**config.mk**
```make
export PLATFORM = asap7
export DESIGN_NAME = esm_instr_feeder_flat
export DESIGN_NICKNAME = d
export VERILOG_FILES = /design/src/rtl/esm_pkg.sv /design/src/rtl/esm_instr_feeder_if.sv /design/src/rtl/esm_sync_fifo.sv /design/src/rtl/esm_instr_feeder.sv /design/src/flat_wrapper.sv
export SDC_FILE = /design/constraint.sdc
export NUM_CORES = 1
export LEC_CHECK = 0
export ABC_CLOCK_PERIOD_IN_PS = 290
export BUFFER_PORTS_ARGS = -buffer_cell BUFx4_ASAP7_75t_R
export CAP_MARGIN = 20
export CORE_MARGIN = 1
export CORE_UTILIZATION = 50
export CORNER = TC
export CTS_BUF_LIST = BUFx4_ASAP7_75t_R BUFx8_ASAP7_75t_R
export CTS_CLUSTER_DIAMETER = 50
export CTS_CLUSTER_SIZE = 14
export DETAILED_ROUTE_END_ITERATION = 8
export PLACE_DENSITY = 0.71
export SYNTH_ARGS = -nofsm -noshare
export SYNTH_HDL_FRONTEND = slang
export SYNTH_SLANG_ARGS = --single-unit
```
**constraint.sdc**
```tcl
# times in ps, capacitances in fF
create_clock -name clk -period 290 [get_ports clk]
set_input_delay 14.5 -clock clk [delete_from_list [all_inputs] [get_ports clk]]
set_output_delay 14.5 -clock clk [all_outputs]
set_load 0.5 [all_outputs]
```
**src/rtl/esm_pkg.sv**
```systemverilog
// Shared definitions for the ESM instruction feeder.
//   - RV32I opcode constants used by the control decode
//   - FSM state encoding (IDLE, FETCH, DRAIN, DONE)
//   - decode_ctl(): opcode -> {RegWrite, ALUSrc}
package esm_pkg;

  localparam logic [6:0] OPC_R      = 7'b0110011;
  localparam logic [6:0] OPC_IMM    = 7'b0010011;
  localparam logic [6:0] OPC_LOAD   = 7'b0000011;
  localparam logic [6:0] OPC_STORE  = 7'b0100011;
  localparam logic [6:0] OPC_BRANCH = 7'b1100011;
  localparam logic [6:0] OPC_LUI    = 7'b0110111;
  localparam logic [6:0] OPC_AUIPC  = 7'b0010111;
  localparam logic [6:0] OPC_JAL    = 7'b1101111;
  localparam logic [6:0] OPC_JALR   = 7'b1100111;

  typedef enum logic [1:0] {
    IDLE  = 2'd0,
    FETCH = 2'd1,
    DRAIN = 2'd2,
    DONE  = 2'd3
  } state_e;

  // Returns {RegWrite, ALUSrc}. Unknown opcodes (including the all-zero
  // end-of-stream word) decode to no write and register operand.
  function automatic logic [1:0] decode_ctl(input logic [6:0] opc);
    logic [1:0] ctl;
    ctl = 2'b00;
    case (opc)
      OPC_R:      ctl = 2'b10;
      OPC_IMM:    ctl = 2'b11;
      OPC_LOAD:   ctl = 2'b11;
      OPC_STORE:  ctl = 2'b01;
      OPC_BRANCH: ctl = 2'b00;
      OPC_LUI:    ctl = 2'b11;
      OPC_AUIPC:  ctl = 2'b11;
      OPC_JAL:    ctl = 2'b10;
      OPC_JALR:   ctl = 2'b11;
      default:    ctl = 2'b00;
    endcase
    return ctl;
  endfunction

endpackage

```
**src/rtl/esm_instr_feeder_if.sv**
```systemverilog
// Bus bundle between the feeder, its instruction ROM and the ESM consumer.
//   control : start, base_addr, instr_count (in)  busy, done, state (out)
//   ROM     : mem_en, mem_addr (out)  mem_rdata (in, valid the cycle after mem_en)
//   ESM     : Instr_out, RegWrite, ALUSrc (out)  hold (in)
// Handshake: there is no valid/ready pair. A ROM read is issued on every
// edge where mem_en=1 and its data is consumed on the following edge. The
// ESM side is "always valid": a new word (or a zero bubble) is presented on
// every edge where hold=0; with hold=1 the output words stay frozen.
// master = feeder side, slave = environment side.
interface esm_instr_feeder_if #(
  parameter int Instruction_word_size = 32,
  parameter int ADDR_W                = 8
) ();

  logic                             start;
  logic [ADDR_W-1:0]                base_addr;
  logic [ADDR_W:0]                  instr_count;
  logic                             hold;
  logic                             mem_en;
  logic [ADDR_W-1:0]                mem_addr;
  logic [Instruction_word_size-1:0] mem_rdata;
  logic [Instruction_word_size-1:0] Instr_out;
  logic                             RegWrite;
  logic                             ALUSrc;
  logic                             busy;
  logic                             done;
  esm_pkg::state_e                  state;

  modport master (
    input  start, base_addr, instr_count, hold, mem_rdata,
    output mem_en, mem_addr, Instr_out, RegWrite, ALUSrc, busy, done, state
  );

  modport slave (
    output start, base_addr, instr_count, hold, mem_rdata,
    input  mem_en, mem_addr, Instr_out, RegWrite, ALUSrc, busy, done, state
  );

endinterface

```
**src/rtl/esm_sync_fifo.sv**
```systemverilog
// Small synchronous FIFO used as the feeder's prefetch buffer.
//   clk, rst (async active-low), push/din, pop/dout (head, combinational),
//   count, full, empty. DEPTH must be a power of two, 2 or more, so the
//   pointers wrap naturally.
module esm_sync_fifo #(
  parameter int WIDTH = 32,
  parameter int DEPTH = 4,
  localparam int PTR_W = $clog2(DEPTH),
  localparam int CNT_W = PTR_W + 1
) (
  input  logic             clk,
  input  logic             rst,
  input  logic             push,
  input  logic             pop,
  input  logic [WIDTH-1:0] din,
  output logic [WIDTH-1:0] dout,
  output logic [CNT_W-1:0] count,
  output logic             full,
  output logic             empty
);

  logic [WIDTH-1:0] mem_q [DEPTH];
  logic [PTR_W-1:0] wr_ptr_q, rd_ptr_q;
  logic [CNT_W-1:0] count_q;
  logic             do_push, do_pop;

  assign full    = (count_q == CNT_W'(DEPTH));
  assign empty   = (count_q == '0);
  assign do_push = push && !full;
  assign do_pop  = pop && !empty;
  assign dout    = mem_q[rd_ptr_q];
  assign count   = count_q;

  always_ff @(posedge clk or negedge rst) begin
    if (!rst) begin
      wr_ptr_q <= '0;
      rd_ptr_q <= '0;
      count_q  <= '0;
    end else begin
      if (do_push) wr_ptr_q <= wr_ptr_q + 1'b1;
      if (do_pop)  rd_ptr_q <= rd_ptr_q + 1'b1;
      case ({do_push, do_pop})
        2'b10:   count_q <= count_q + 1'b1;
        2'b01:   count_q <= count_q - 1'b1;
        default: count_q <= count_q;
      endcase
    end
  end

  // Storage needs no reset: occupancy is tracked by the pointers.
  always_ff @(posedge clk) begin
    if (do_push) mem_q[wr_ptr_q] <= din;
  end

endmodule

```
**src/rtl/esm_instr_feeder.sv**
```systemverilog
// ESM instruction feeder: streams instr_count words from a synchronous ROM
// starting at base_addr into ESM, decoding RegWrite/ALUSrc from each opcode,
// then emits DRAIN_CYCLES+1 zero words (end-of-stream) before raising done.
//   clk, rst (async active-low) plain ports; everything else on bus (master).
// Pipeline: issue (mem_en) -> ROM data next edge pushed into the FIFO ->
// popped into the registered output stage when hold=0.
module esm_instr_feeder
  import esm_pkg::*;
#(
  parameter int Instruction_word_size = 32,
  parameter int ADDR_W                = 8,
  parameter int DEPTH                 = 4,
  parameter int DRAIN_CYCLES          = 20
) (
  input logic               clk,
  input logic               rst,
  esm_instr_feeder_if.master bus
);

  localparam int CNT_W   = $clog2(DEPTH) + 1;
  localparam int DRAIN_W = $clog2(DRAIN_CYCLES + 1);

  state_e                           state_q;
  logic [ADDR_W-1:0]                addr_q;
  logic [ADDR_W:0]                  remaining_q;
  logic [DRAIN_W-1:0]               drain_cnt_q;
  logic                             inflight_q;
  logic [Instruction_word_size-1:0] instr_q;
  logic                             regwrite_q, alusrc_q;

  logic [Instruction_word_size-1:0] fifo_dout;
  logic [CNT_W-1:0]                 fifo_count;
  logic                             fifo_full, fifo_empty;
  logic [CNT_W:0]                   occupancy;
  logic                             issue, pop, last_pop;

  // Words already fetched or still on their way from the ROM; issuing only
  // below DEPTH guarantees the FIFO can never be pushed while full.
  assign occupancy = (CNT_W+1)'(fifo_count) + (CNT_W+1)'(inflight_q);
  assign issue     = (state_q == FETCH) && (remaining_q != '0) &&
                     (occupancy < (CNT_W+1)'(DEPTH));
  assign pop       = !bus.hold && !fifo_empty;
  // Leave FETCH on the edge that pops the final word so the first drain
  // zero follows it directly with no bubble.
  assign last_pop  = (remaining_q == '0) && !inflight_q &&
                     (fifo_empty || ((fifo_count == CNT_W'(1)) && pop));

  esm_sync_fifo #(
    .WIDTH (Instruction_word_size),
    .DEPTH (DEPTH)
  ) u_fifo (
    .clk   (clk),
    .rst   (rst),
    .push  (inflight_q),
    .pop   (pop),
    .din   (bus.mem_rdata),
    .dout  (fifo_dout),
    .count (fifo_count),
    .full  (fifo_full),
    .empty (fifo_empty)
  );

  always_ff @(posedge clk or negedge rst) begin
    if (!rst) begin
      state_q     <= IDLE;
      addr_q      <= '0;
      remaining_q <= '0;
      drain_cnt_q <= '0;
      inflight_q  <= 1'b0;
      instr_q     <= '0;
      regwrite_q  <= 1'b0;
      alusrc_q    <= 1'b0;
    end else begin
      // Output stage: frozen under hold, otherwise head word or a bubble.
      if (!bus.hold) begin
        if (!fifo_empty) begin
          instr_q                  <= fifo_dout;
          {regwrite_q, alusrc_q}   <= decode_ctl(fifo_dout[6:0]);
        end else begin
          instr_q    <= '0;
          regwrite_q <= 1'b0;
          alusrc_q   <= 1'b0;
        end
      end

      inflight_q <= issue;
      if (issue) begin
        addr_q      <= addr_q + 1'b1;
        remaining_q <= remaining_q - 1'b1;
      end

      case (state_q)
        IDLE, DONE: begin
          if (bus.start) begin
            addr_q      <= bus.base_addr;
            remaining_q <= bus.instr_count;
            drain_cnt_q <= '0;
            state_q     <= (bus.instr_count == '0) ? DRAIN : FETCH;
          end
        end
        FETCH: begin
          if (last_pop) state_q <= DRAIN;
        end
        DRAIN: begin
          if (!bus.hold) begin
            if (drain_cnt_q == DRAIN_W'(DRAIN_CYCLES)) state_q <= DONE;
            else drain_cnt_q <= drain_cnt_q + 1'b1;
          end
        end
        default: state_q <= IDLE;
      endcase
    end
  end

  assign bus.mem_en    = issue;
  assign bus.mem_addr  = addr_q;
  assign bus.Instr_out = instr_q;
  assign bus.RegWrite  = regwrite_q;
  assign bus.ALUSrc    = alusrc_q;
  assign bus.busy      = (state_q == FETCH) || (state_q == DRAIN);
  assign bus.done      = (state_q == DONE);
  assign bus.state     = state_q;

  // The FIFO's full flag is implied by the occupancy accounting above.
  logic unused_full;
  assign unused_full = fifo_full;

endmodule

```
**src/flat_wrapper.sv**
```systemverilog
// flat-port wrapper written by rule: the top's interface ports become plain ports
module esm_instr_feeder_flat import esm_pkg::*;
#(
  parameter int Instruction_word_size = 32,
  parameter int ADDR_W                = 8,
  parameter int DEPTH                 = 4,
  parameter int DRAIN_CYCLES          = 20
)
  (clk, rst, bus_start, bus_base_addr, bus_instr_count, bus_hold, bus_mem_rdata, bus_mem_en, bus_mem_addr, bus_Instr_out, bus_RegWrite, bus_ALUSrc, bus_busy, bus_done, bus_state);
  esm_instr_feeder_if #(.Instruction_word_size(Instruction_word_size), .ADDR_W(ADDR_W)) bus_i ();
  input logic clk;
  input logic rst;
  input wire logic [$bits(bus_i.start)-1:0] bus_start;
  input wire logic [$bits(bus_i.base_addr)-1:0] bus_base_addr;
  input wire logic [$bits(bus_i.instr_count)-1:0] bus_instr_count;
  input wire logic [$bits(bus_i.hold)-1:0] bus_hold;
  input wire logic [$bits(bus_i.mem_rdata)-1:0] bus_mem_rdata;
  output wire logic [$bits(bus_i.mem_en)-1:0] bus_mem_en;
  output wire logic [$bits(bus_i.mem_addr)-1:0] bus_mem_addr;
  output wire logic [$bits(bus_i.Instr_out)-1:0] bus_Instr_out;
  output wire logic [$bits(bus_i.RegWrite)-1:0] bus_RegWrite;
  output wire logic [$bits(bus_i.ALUSrc)-1:0] bus_ALUSrc;
  output wire logic [$bits(bus_i.busy)-1:0] bus_busy;
  output wire logic [$bits(bus_i.done)-1:0] bus_done;
  output wire logic [$bits(bus_i.state)-1:0] bus_state;
  assign bus_i.start = bus_start;
  assign bus_i.base_addr = bus_base_addr;
  assign bus_i.instr_count = bus_instr_count;
  assign bus_i.hold = bus_hold;
  assign bus_i.mem_rdata = bus_mem_rdata;
  assign bus_mem_en = bus_i.mem_en;
  assign bus_mem_addr = bus_i.mem_addr;
  assign bus_Instr_out = bus_i.Instr_out;
  assign bus_RegWrite = bus_i.RegWrite;
  assign bus_ALUSrc = bus_i.ALUSrc;
  assign bus_busy = bus_i.busy;
  assign bus_done = bus_i.done;
  assign bus_state = bus_i.state;
  esm_instr_feeder #(.Instruction_word_size(Instruction_word_size), .ADDR_W(ADDR_W), .DEPTH(DEPTH), .DRAIN_CYCLES(DRAIN_CYCLES)) u_core (.clk(clk), .rst(rst), .bus(bus_i));
endmodule
```
## Word-level counts from Yosys, hierarchy flattened

Memories as Yosys holds them, arrays and structs flattened.
Cells that the tools add are included.

| operators by class | value |
|---|---|
| bitwise gates (word level) | 0 |
| mux-type cells | 23 |
| add/subtract/negate cells | 8 |
| shift-type cells | 0 |
| $mul | 0 |
| reduce and logical (&&, ||, !) cells | 26 |
| magnitude comparators | 1 |
| eq/ne operators | 21 |
| divide/modulo/power cells | 0 |

Operator list:

| kind | number |
|---|---|
| $mux 32 | 1 |
| $mux 9 | 3 |
| $mux 8 | 3 |
| $eq 7x6->1 const B | 3 |
| $logic_not 9->1 | 2 |
| $mux 5 | 3 |
| $eq 7x5->1 const B | 2 |
| $eq 7x7->1 const B | 2 |
| $pmux 2 s3 | 2 |
| $mux 2 | 5 |
| $pmux 5 s2 | 1 |
| $reduce_bool 9->1 | 1 |
| $sub 9x1->9 const B | 1 |
| $add 8x1->8 const B | 1 |
| $logic_and 1x1->1 | 8 |
| $reduce_and 4->1 | 2 |
| $eq 7x2->1 const B | 1 |
| $eq 2x2->1 const B | 3 |
| $ne 2x2->1 const B | 3 |
| $pmux 3 s2 | 1 |
| $add 5x1->5 const B | 1 |
| $eq 5x5->1 const B | 1 |
| $reduce_or 5->1 | 1 |
| $add 2x1->2 const B | 2 |
| 15 further kinds | 26 |

| storage, ports and cells | value |
|---|---|
| logic and storage cells | 91 |
| RAM bits | 128 |
| ROM bits | 0 |
| memories kept | 1 |
| output and inout bits | 47 |
| flip-flop bits (word level) | 66 |
| latch bits | 0 |

Memory list:

| memory | words | width | rd ports | clocked after memory_dff | write ports | line | source |
|---|---|---|---|---|---|---|---|
| u_core.u_fifo.mem_q | 4 | 32 | 1 | 0 | 1 | esm_sync_fifo.sv:22 | `logic [WIDTH-1:0] mem_q [DEPTH];` |

## Depth between registers and ports, before layout

Gate-level depths: netlist (run 1).

| depth | value |
|---|---|
| depth in word-level cells | 8 |
| depth in mapped cells | 8 |
| mapped depth without buffers | 6 |

## Cells and area by module

From an unflattened synthesis (run 1), not the netlist that was laid out.

| unflattened totals | value |
|---|---|
| cell total of the unflattened synthesis | 1051 |
| area total of the unflattened synthesis | 140.318 um2 |

Modules (own cells, without submodules):

| module | cells an instance | area an instance (um2) | times used |
|---|---|---|---|
| esm_sync_fifo | 708 | 93.108 | 1 |
| esm_instr_feeder | 343 | 47.210 | 1 |

## Worst setup path after synthesis (run 1)

Ideal clock, no wire load.

| timing | value |
|---|---|
| kind | reg-to-reg |
| start point | register u_core.u_fifo.rd_ptr_q[0] |
| end point | register u_core.alusrc_q (netlist: u_core.bus.ALUSrc) |
| data required time | 271.1 ps |
| stages on the path, launching flop included | 7 |
| clock period less this slack | 264.9 ps |
| library setup time | 18.9 ps |
| data arrival time | 245.9 ps |
| path slack | 25.1 ps |
| cells stage by stage | DFFASRHQNx1 INVx2 BUFx3 AO211x2 AND4x1 AND5x1 AO211x2 |

| between the ends | value |
|---|---|
| longest elaborated chain between the ends | 5 |
| elaborated cells on any way between the ends | 13 |

Ends and longest elaborated chain:

| what | line | source |
|---|---|---|
| start, declared | esm_sync_fifo.sv:23 | `logic [PTR_W-1:0] wr_ptr_q, rd_ptr_q;` |
| start signal, assigned | esm_sync_fifo.sv:41 | `if (do_pop) rd_ptr_q <= rd_ptr_q + 1'b1;` |
| $mem_v2 4x32 * | n/a |  |
| $eq 7x5->1, or another cell as far along | esm_pkg.sv:29 | `case (opc)` |
| $reduce_or 5->1 (no line) / $reduce_or 2->1 (equally long branches) | n/a |  |
| $pmux 2 s3 * | esm_pkg.sv:29 |  |
| $mux 1 * | esm_instr_feeder.sv:76 | `if (!fifo_empty) begin` |
| end signal, assigned | esm_instr_feeder.sv:78 | `{regwrite_q, alusrc_q} <= decode_ctl(fifo_dout[6:0]);` |
| end, declared | esm_instr_feeder.sv:29 | `logic regwrite_q, alusrc_q;` |

Mark *: on every way between the ends. The rest lies on a longest branch, timed or not.
A chain may end at the register's enable or synchronous reset.

## Worst setup path after layout (run 1)

| timing | value |
|---|---|
| start point | register u_core.inflight_q |
| end point | memory u_core.u_fifo.mem_q[0][12] |

| between the ends | value |
|---|---|
| longest elaborated chain between the ends | 3 |

Ends and longest elaborated chain:

| what | line | source |
|---|---|---|
| start, declared | esm_instr_feeder.sv:27 | `logic inflight_q;` |
| start signal, assigned | esm_instr_feeder.sv:86 | `inflight_q <= issue;` |
| $logic_and 1x1->1 | esm_sync_fifo.sv:29 | `assign do_push = push && !full;` |
| $mux 1 | esm_sync_fifo.sv:52 | `if (do_push) mem_q[wr_ptr_q] <= din;` |
| $mux 1 (implied by the code) | esm_sync_fifo.sv:52 |  |
| end, declared | esm_sync_fifo.sv:22 |  |

No other way between the ends.

==> results of run 1 <==
## flip-flops by register name, indices dropped and copies added (netlist names)
| signal | count |
|---|---|
| u_core.bus.ALUSrc | 1 |
| u_core.bus.Instr_out | 32 |
| u_core.bus.state | 2 |
| u_core.remaining_q | 9 |
| u_core.u_fifo.count | 3 |
| u_core.u_fifo.rd_ptr_q | 2 |
| u_core.bus.RegWrite | 1 |
| u_core.u_fifo.wr_ptr_q | 2 |
| u_core.u_fifo.mem_q | 128 |
| u_core.inflight_q | 1 |
| u_core.bus.mem_addr | 8 |
| u_core.drain_cnt_q | 5 |
## cells by family (layout without fill, tap and decap cells)
group | count (synthesis) | in the layout | synth area share [%]
AOI/OAI and AO/OA | 314 | 314 | 24.61
xor gates and xnor gates | 16 | 16 | 1.899
adders and majority gates | 1 | 1 | 0.09654
buffers and inverters | 188 | 458 | 8.978
DFF | 194 | 194 | 45.87
other | 1 | 66 | 0.03218
and+or+nand+nor | 278 | 278 | 18.52
## worst reg2reg max path: stages (launching register included)
cell and delay [ps]:
DFFASRHQNx1 65, BUFx3 29, INVx1 19, OA21x2 34, AND3x1 34, BUFx12 35, NOR2x1 45, AO21x1 25
## power groups by stage
stage | Combinational (mW) | Clock (mW) | Sequential, mW
2_1_floorplan | 1.88 | 0 | 1.70
5_1_grt | 2.44 | 0.604 | 1.72
6_report | 2.32 | 0.579 | 1.70
4_1_cts | 2.28 | 0.583 | 1.70
3_3_place_gp | 2.12 | 0 | 1.74
3_5_place_dp | 2.14 | 0 | 1.74
## worst paths after layout
| path | startpoint | endpoint | slack [ps] | cells after the start |
|---|---|---|---|---|
| worst min register to register | u_core.remaining_q[7]$_DFF_PN0_ | u_core.remaining_q[7]$_DFF_PN0_ | 59 | 1 |
| worst max register to register | u_core.inflight_q$_DFF_PN0_ | u_core.u_fifo.mem_q[0][12]$_DFFE_PP_ | 0.5 | 7 |
| worst max-delay path | u_core.inflight_q$_DFF_PN0_ | u_core.u_fifo.mem_q[0][12]$_DFFE_PP_ | 0.5 | 7 |
| min in group asynchronous | rst | u_core.bus.Instr_out[24]$_DFFE_PN0N_ | 10 | 5 |
| max in group asynchronous | rst | u_core.bus.Instr_out[4]$_DFFE_PN0N_ | 237 | 5 |
| worst min-delay path | bus_base_addr[2] | u_core.bus.mem_addr[2]$_DFF_PN0_ | 5 | 4 |
## routing by layer
metal,routed length (microns),vias up
M3,1311,459
M4,206,67
M7,0,-
M6,0,0
M2,1080,5224
M1,-,3874
M5,57,0
## cell usage in the layout, fill, tap and decap left out, drive strengths merged, types with 5 or more instances in the layout
| master | instances |
|---|---|
| DFFASRHQN | 66 |
| AND4 | 7 |
| AO32 | 5 |
| TIEHI | 66 |
| AND2 | 24 |
| XNOR2 | 16 |
| BUF | 324 |
| NAND2 | 67 |
| AND3 | 20 |
| OA21 | 32 |
| AO21 | 170 |
| OR2 | 5 |
| AOI211 | 5 |
| CKINVDC | 8 |
| OAI21 | 8 |
| AO22 | 6 |
| OR4 | 6 |
| DFFHQN | 128 |
| OR3 | 6 |
| NOR2 | 133 |
| OA211 | 63 |
| AO211 | 12 |
| INV | 126 |
## area by class of cell
type | instances | area [sq um] | area share (%)
inverter | 120 | 5.424 | 3.205
sequential | 194 | 62.34 | 36.84
clock inverter | 14 | 3.397 | 2.008
tap | 120 | 3.499 | 2.068
tie | 66 | 2.887 | 1.706
clock buffer | 18 | 3.003 | 1.775
timing repair buffer | 306 | 27.25 | 16.10
multi-input combinational | 609 | 61.41 | 36.29
## metrics by stage
stage                     TNS (ps)  instances  worst slack (ps)  hold slack, ps  util, %
final                            0       1447            0.4524           4.964    63.63
after CTS                        0       1440            0.9552           1.126    63.23
after global routing        -3.318       1447            -2.293          0.5110    63.63
after floorplan                  0       1057             25.12          -6.663        -
after global placement           0       1239             15.80           47.91    56.07
after detailed placement         0       1239             9.621           46.97    56.07
## timing repair
action / CTS / global route
setup buffers: 11 / 2
endpoints found under the setup margin: 2 / 36
hold buffers: 158 / 2
hold endpoints to repair: 227 / 4
gates cloned: 0 / 3
pin swaps: 2 / 4
==> impl_metrics.json, run 1 <==
{
  "gr-usage-m2_pct": 22.61,
  "n_antenna_cell": 0,
  "cts_sinks": 194,
  "yosysTopAreaCellShare_pct": 27.46,
  "synth-seq-cells": 194,
  "slew_headroom_pct": 65.59,
  "ant_nets": 0,
  "p_per_area_mw_per_mm2": 27140,
  "die_x_microns": 18.49,
  "num_rows": 60,
  "sequentialPowerShare_pct": 37.0,
  "nets": 1367,
  "p_total_mw": 4.592,
  "fmax_ghz": 3.454,
  "dpl.hpwl_mm": 1.643,
  "intPower_mw": 2.941,
  "worst_slew_pin_slew_ps": 110.1,
  "portBuffers": 99,
  "p_switching_mw": 1.651,
  "cp.buffers_inverters": 3,
  "crit_path_end_kind": "flip-flop",
  "netSwitchingFraction_pct": 35.94,
  "worstHoldPathType": "in2reg",
  "cts_buffers": 17,
  "fin_crit_sh_pct": 99.84,
  "yosys_warnings": 1,
  "synthArstFlopShare_pct": 34.02,
  "start_util_pct": 51.11,
  "post_route_cells_drive_above_1_share_pct": 38.36,
  "wl_per_cell_microns": 1.836,
  "critPathLaunchType": "flip-flop",
  "syn2layout_area_growth_pct": 24.49,
  "synth_cell_types": 45,
  "synthesis.area_sq_um": 135.9,
  "synth_ff_type": "DFFHQNx1",
  "die_h_microns": 18.49,
  "finClkSkew_ps": 8.079,
  "fp.coreArea_sq_um": 265.9,
  "synth_area_leader_cell": "DFFHQNx1",
  "synth_cells": 992,
  "required_ps": 366,
  "cap_violations": 0,
  "clk_pin_slew_ps": 22,
  "vias_per_cell": 6.651,
  "synth_common_cells": "AO21x1 (170), NOR2x1 (133), DFFHQNx1 (128)",
  "path_cells": "BUFx3, INVx1, OA21x2, AND3x1, BUFx12, NOR2x1, AO21x1",
  "grt_most_used_layer": "M2",
  "grt-ovfl-total": 0,
  "dr_total_vias": 9624,
  "avgSynthCellArea_sq_um": 0.1370,
  "io_pins": 100,
  "report.final.slew_viol_count": 0,
  "globalplace.congestion": 0.5224,
  "vdd_ir_drop_max_mv": 12.42,
  "cp_slowest_cell": "DFFASRHQNx1",
  "cts_tree": "done",
  "dpl_cell_area_sq_um": 149.1,
  "grt_first_pass_wirelength_mm": 4.245,
  "cts-root-buf": "BUFx4",
  "htree_levels": 4,
  "crit_family": "buffers and inverters",
  "leakagePower_nw": 132.3,
  "slowest_delay_ps": 65,
  "hold_viol": 0,
  "nFillCells": 1319,
  "status": "finished, final reports clean",
  "synth_most_common_cell": "AO21x1",
  "ys_seq_area_share_pct": 45.87,
  "drc_errors": 0,
  "clockBufferDepth": 2,
  "rsz0062_at_grt": "true",
  "drt-initial-drc-count": 202,
  "power_frac_comb_pct": 50.4,
  "grt_max_degree": 67,
  "use_m4_pct": 1.928,
  "grt_pass1_vias": 8851,
  "fin_area_sq_um": 169.2,
  "finalWirelength_mm": 2.656,
  "track_usage_pct": 9.323,
  "critPathMaxFanout": 48,
  "crit_arrival_ps": 365,
  "dieArea_sq_um": 341.8,
  "min_period_ps": 289.5,
  "critPathKind": "reg2reg",
  "m3_usage_pct": 18.86,
  "clk_latency_ps": 84,
  "synth.area.top_cells": "DFFHQNx1 (27%), DFFASRHQNx1 (18%), AO21x1 (11%), NOR2x1 (8.6%), OA211x2 (5.4%)",
  "firstDrtPassIters": 4,
  "pwr-share-clk_pct": 12.6,
  "final-setup-viol-count": 0
}
Note: power is estimated with default switching activity, not from simulation.
==> inputs of run 2 (changes only) <==
Settings changed: SYNTH_HIERARCHICAL set to 1, SYNTH_MINIMUM_KEEP_SIZE set to 0.
==> run 2 against run 1 <==
  * The run now ends with negative setup slack unresolved
  * Clock power down 3.6%
  * Clock skew shrank 2.2 ps
  * Non-clock buffer count is 24 higher
  * Critical path type unchanged
==> impl_metrics.json, run 2 <==
{
  "status": "finished with violations",
  "violations": "negative setup slack",
  "slew_headroom_pct": 55.70,
  "synth-seq-cells": 194,
  "min_period_ps": 302.4,
  "num_rows": 61,
  "wl_m2_mm": 1.110,
  "dpl.hpwl_mm": 1.732,
  "globalplace.congestion": 0.5588,
  "crit_arrival_ps": 363,
  "hold_viol": 0,
  "grt_first_pass_wirelength_mm": 4.346,
  "cts-root-buf": "BUFx4",
  "synth_cells": 1051,
  "tns_ps": -22.56,
  "clk_pin_slew_ps": 20,
  "nets": 1447,
  "finalWirelength_mm": 2.710,
  "cts_buffers": 17,
  "p_total_mw": 4.858,
  "grt_pass1_vias": 9359,
  "vdd_ir_drop_max_mv": 12.03,
  "htree_levels": 4,
  "rsz0062_at_grt": "true",
  "yosysTopAreaCellShare_pct": 26.60,
  "worstHoldPathType": "in2reg",
  "firstDrtPassIters": 3,
  "leakagePower_nw": 138.3,
  "io_pins": 100,
  "final-setup-viol-count": 2,
  "start_util_pct": 51.06,
  "n_antenna_cell": 0,
  "critPathKind": "reg2reg",
  "yosys_warnings": 34,
  "report.final.slew_viol_count": 0,
  "dr_total_vias": 10014,
  "dpl_worst_slack_ps": -6.509,
  "worstReg2RegStart": "u_core/u_fifo/rd_ptr_q[0]$_DFFE_PN0P_",
  "critPathLaunchType": "flip-flop",
  "ff2ff_setup_slack_ps": -12,
  "min_to": "u_core/u_fifo/mem_q[0][5]$_DFFE_PP_",
  "clk_latency_ps": 81,
  "grt_most_used_layer": "M2",
  "ys_seq_area_share_pct": 44.43,
  "worst_slew_pin_slew_ps": 141.8,
  "synth_ff_type": "DFFHQNx1",
  "grt_max_degree": 67,
  "grt-ovfl-total": 0,
  "portBuffers": 99,
  "avgSynthCellArea_sq_um": 0.1335,
  "largest_reg_flops": 128,
  "fp.coreArea_sq_um": 274.8,
  "syn2layout_area_growth_pct": 23.23,
  "required_ps": 351,
  "track_usage_pct": 9.460,
  "synth_cell_types": 41,
  "cts_sinks": 194,
  "synthArstFlopShare_pct": 34.02,
  "cap_violations": 0,
  "synthesis.area_sq_um": 140.3,
  "die_x_microns": 18.75,
  "min_path_cells": 4,
  "synth_common_cells": "INVx1 (140), DFFHQNx1 (128), AO21x2 (113)",
  "most-common-layout-cells": "BUFx2 (169), INVx1 (139), DFFHQNx1 (128), AO21x2 (115), NOR2x1 (111)",
  "die_h_microns": 18.75,
  "hp-start": "bus_mem_rdata[5]",
  "r2r_end": "u_core/bus.RegWrite$_DFFE_PN0N_",
  "final_common_cell": "BUFx2",
  "fin_ws_ps": -12.37,
  "m4_length_microns": 191,
  "crit_start": "u_core/u_fifo/rd_ptr_q[0]$_DFFE_PN0P_",
  "use_m4_pct": 2.396,
  "m3_usage_pct": 19.48,
  "critPathMaxFanout": 19,
  "gr-usage-m2_pct": 22.20,
  "dieArea_sq_um": 351.6,
  "wl_per_cell_microns": 1.772,
  "drc_errors": 0,
  "synth_area_leader_cell": "DFFHQNx1",
  "post_route_cells_drive_above_1_share_pct": 42.08,
  "finClkSkew_ps": 5.902,
  "cts_tree": "done",
  "m3_length_mm": 1.345,
  "reg2regPathDepth": 9,
  "drt-initial-drc-count": 267,
  "synth_most_common_cell": "INVx1",
  "clockBufferDepth": 2,
  "p_per_area_mw_per_mm2": 28090,
  "ant_nets": 0,
  "vias_per_cell": 6.549,
  "regMostFlops": "u_core/u_fifo/mem_q",
  "fmax_ghz": 3.307,
  "fin_crit_sh_pct": 104.3,
  "crit_path_end_kind": "flip-flop",
  "synth.area.top_cells": "DFFHQNx1 (27%), DFFASRHQNx1 (18%), AO21x2 (8.2%), NOR2x1 (6.9%), AO21x1 (6.8%)"
}
run 2: cell count changes after synthesis, moves of 10 or more:
cell     delta
XNOR2x2    -10
INVx1      +25
NAND2x1    +10
AO211x2    -12
AND2x2     -12
OA211x2    -26
AO21x2    +113
AND3x1     +56
NOR2x1     -22
AO21x1     -61
run 2: cell type report:
cell class	count	area, sq um
Clock inverter	13	2.595
Multi-Input combinational cell	644	63.12
Fill cell	1471	101.9
Timing Repair Buffer	330	28.97
Sequential cell	194	62.34
Clock buffer	19	3.251
Tap cell	122	3.558
Tie cell	66	2.887
Inverter	141	6.197
run 2: worst max-delay path: stages (launching register included):
cell	delay [ps]
DFFASRHQNx1	64
BUFx6f	31
NAND2x1	11
OA211x2	35
AO21x2	30
NOR2x1	15
OA21x2	23
AO21x1	17
AND5x1	37
AO21x1	17
run 2: per-layer routing:
layer,part of all wire (%),vias to the layer above
M2,41,5418
M1,-,4109
M7,0,-
M3,50,422
M5,2.3,0
M4,7.0,65
M6,0,0
run 2: worst max-delay path by stage:
stage                                           end  slack, ps  depth (start not counted)
floorplan           u_core/bus.RegWrite$_DFFE_PN0N_        -17                          9
global placement    u_core/bus.RegWrite$_DFFE_PN0N_         -3                          9
detailed placement  u_core/bus.RegWrite$_DFFE_PN0N_         -7                          9
CTS                                      bus_mem_en        -15                          5
global route                             bus_mem_en        -26                          5
finish              u_core/bus.RegWrite$_DFFE_PN0N_        -12                          9
run 2: kinds of logic (layout without fill, tap and decap cells):
group,after synthesis,in the layout,share of synthesized area (%)
simple gates,312,312,20.06
xor+xnor,6,6,0.6858
flops,194,194,44.43
compound gates,326,326,24.21
other cells,2,66,0.06234
buf+inv,211,503,10.55
run 2: power by group:
| group | internal [mW] | switching [mW] | leakage [nW] |
|---|---|---|---|
| logic | 1.47 | 1.16 | 91.9 |
| clock network | 0.245 | 0.313 | 6.19 |
| registers | 1.44 | 0.236 | 40.2 |
| total | 3.15 | 1.71 | 138 |
run 2: through the flow:
stage               hold WS, ps  cell area, sq um  std cells  util (%)
floorplan                -6.663             143.6       1115         -
global route             0.8176             172.9       1529     62.92
finish                    5.771             172.9       1529     62.92
CTS                     0.07887             171.5       1513     62.42
global placement          48.12             153.7       1320     55.93
detailed placement        48.12             153.7       1320     55.93
run 2: what timing repair did:
item                                    in CTS  in global routing
endpoints found under the setup margin       2                 25
setup buffers                                6                  1
cloned                                       0                  0
pin swaps                                    3                  2
hold buffers                               155                 15
endpoints found under the hold margin      231                 22
==> inputs of run 3 (changes only) <==
Settings changed: CORE_ASPECT_RATIO set to 1.5, CORE_MARGIN 1 to 3.
==> run 3 against run 2 <==
  * The flow still finishes with violations (negative setup slack)
  * Highest routed layer unchanged
  * Total power is 0.81% higher
  * Worst setup slack lost 5.4 ps
  * Largest cell class unchanged
  * Flip-flop and latch count is the same
==> impl_metrics.json, run 3 (synthesis results as in run 2) <==
{
  "final-setup-viol-count": 14,
  "slew_headroom_pct": 52.61,
  "io_pins": 100,
  "final_common_cell": "BUFx2",
  "die_x_microns": 19.68,
  "n_antenna_cell": 0,
  "report.final.slew_viol_count": 0,
  "critPathMaxFanout": 49,
  "crit_path_end_kind": "flip-flop",
  "vdd_ir_drop_max_mv": 8.554,
  "wl_per_cell_microns": 1.943,
  "cap_violations": 0,
  "dieArea_sq_um": 521.8,
  "dpl.hpwl_mm": 2.006,
  "worstHoldPathType": "in2reg",
  "critPathLaunchType": "flip-flop",
  "wl_m2_mm": 1.214,
  "crit_arrival_ps": 383,
  "grt_max_degree": 67,
  "htree_levels": 4,
  "grt_pass1_vias": 9469,
  "finClkSkew_ps": 5.257,
  "portBuffers": 99,
  "worst_slew_pin_slew_ps": 151.7,
  "m3_length_mm": 1.474,
  "netSwitchingFraction_pct": 34.82,
  "globalplace.congestion": 0.5355,
  "intPower_mw": 3.192,
  "status": "finished with violations",
  "violations": "negative setup slack",
  "clk_latency_ps": 82,
  "required_ps": 366,
  "fin_ws_ps": -17.76,
  "cts_sinks": 194,
  "fmax_ghz": 3.249,
  "largest_reg_flops": 128,
  "cts_buffers": 17,
  "cts-root-buf": "BUFx4",
  "clk_pin_slew_ps": 19,
  "leakagePower_nw": 139.6,
  "min_period_ps": 307.8,
  "ant_nets": 0,
  "regMostFlops": "u_core/u_fifo/mem_q",
  "pwr-share-clk_pct": 10.6,
  "cts_tree": "done",
  "firstDrtPassIters": 4,
  "hold_viol": 0,
  "grt-ovfl-total": 0,
  "start_util_pct": 50.92,
  "power_frac_comb_pct": 55.1,
  "drt-initial-drc-count": 242,
  "clockBufferDepth": 2,
  "most-common-layout-cells": "BUFx2 (171), INVx1 (139), DFFHQNx1 (128), AO21x2 (115), NOR2x1 (111)",
  "die_h_microns": 26.52,
  "num_rows": 75,
  "nFillCells": 1454,
  "fin_crit_sh_pct": 106.1,
  "p_per_area_mw_per_mm2": 28190,
  "drc_errors": 0,
  "dpl_worst_slack_ps": -7.048,
  "vias_per_cell": 6.530,
  "finalWirelength_mm": 3.039,
  "syn2layout_area_growth_pct": 23.79,
  "sequentialPowerShare_pct": 34.2,
  "track_usage_pct": 6.831,
  "post_route_cells_drive_above_1_share_pct": 42.50,
  "grt_first_pass_wirelength_mm": 4.693,
  "p_switching_mw": 1.705,
  "rsz0062_at_grt": "true",
  "fp.coreArea_sq_um": 275.6,
  "p_total_mw": 4.897,
  "m4_length_microns": 267,
  "nets": 1454,
  "dr_total_vias": 10213,
  "critPathKind": "reg2reg"
}
-- run 3: metrics by stage --
stage / TNS (ps) / area, sq um / instances / hold slack [ps] / util, %
after floorplan: -17.43 / 143.6 / 1115 / -6.663 / -
after global placement: -5.891 / 154.7 / 1347 / 48.58 / 56.13
after detailed placement: -7.048 / 154.7 / 1347 / 48.15 / 56.13
after CTS: -8.808 / 171.8 / 1548 / 0.08608 / 62.35
after global routing: -103.2 / 173.7 / 1564 / 0.5276 / 63.04
final: -109.8 / 173.7 / 1564 / 7.829 / 63.04
-- run 3: final timing paths --
| kind | start | cells after the start | endpoint | slack (ps) |
|---|---|---|---|---|
| worst max-delay path | u_core/u_fifo/rd_ptr_q[0]$_DFFE_PN0P_ | 7 | u_core/bus.Instr_out[29]$_DFFE_PN0N_ | -18 |
| worst min-delay path | bus_instr_count[0] | 4 | u_core/remaining_q[0]$_DFF_PN0_ | 8 |
| worst max register to register | u_core/u_fifo/rd_ptr_q[0]$_DFFE_PN0P_ | 7 | u_core/bus.Instr_out[29]$_DFFE_PN0N_ | -18 |
| worst min register to register | u_core/drain_cnt_q[3]$_DFFE_PN0P_ | 1 | u_core/drain_cnt_q[3]$_DFFE_PN0P_ | 63 |
| max in group asynchronous | rst | 6 | u_core/bus.Instr_out[11]$_DFFE_PN0N_ | 213 |
| min in group asynchronous | rst | 6 | u_core/bus.state[0]$_DFFE_PN0P_ | 18 |
-- run 3: worst max-delay path, cell delays in order (launching register included) --
cell         delay [ps]
DFFASRHQNx1          61
BUFx6f               30
BUFx10               34
BUFx4                54
OA211x2              33
AO21x1               23
AND3x1               17
AO21x1               22
-- run 3: layer usage --
metal  share of wire (%)  global-route usage [%]
M2                    40                   15.44
M3                    49                   13.63
M4                   8.8                   2.499
M5                   2.7                   1.588
M6                     0                       0
M7                     0                       0
-- run 3: final cells by class --
| type | instances | area [sq um] | share of cell area, % |
|---|---|---|---|
| multi-input combinational | 645 | 63.36 | 36.48 |
| sequential | 194 | 62.34 | 35.89 |
| timing repair buffer | 336 | 29.99 | 17.27 |
| inverter | 141 | 6.197 | 3.567 |
| tap | 150 | 4.374 | 2.518 |
| clock buffer | 20 | 3.353 | 1.931 |
| tie | 66 | 2.887 | 1.662 |
| clock inverter | 12 | 1.196 | 0.6883 |
-- run 3: what timing repair did --
action	CTS	global route
gates cloned	0	4
setup buffers	6	4
setup endpoints to repair	3	29
hold endpoints to repair	223	16
hold buffers	164	8
pin swaps	3	3
-- run 3: power groups by stage --
| stage | clock network [mW] | logic, mW | registers, mW |
|---|---|---|---|
| finish | 0.521 | 2.70 | 1.68 |
| global route | 0.551 | 2.83 | 1.70 |
| CTS | 0.530 | 2.63 | 1.68 |
| detailed placement | 0 | 2.48 | 1.71 |
| global placement | 0 | 2.46 | 1.71 |
| floorplan | 0 | 2.20 | 1.69 |
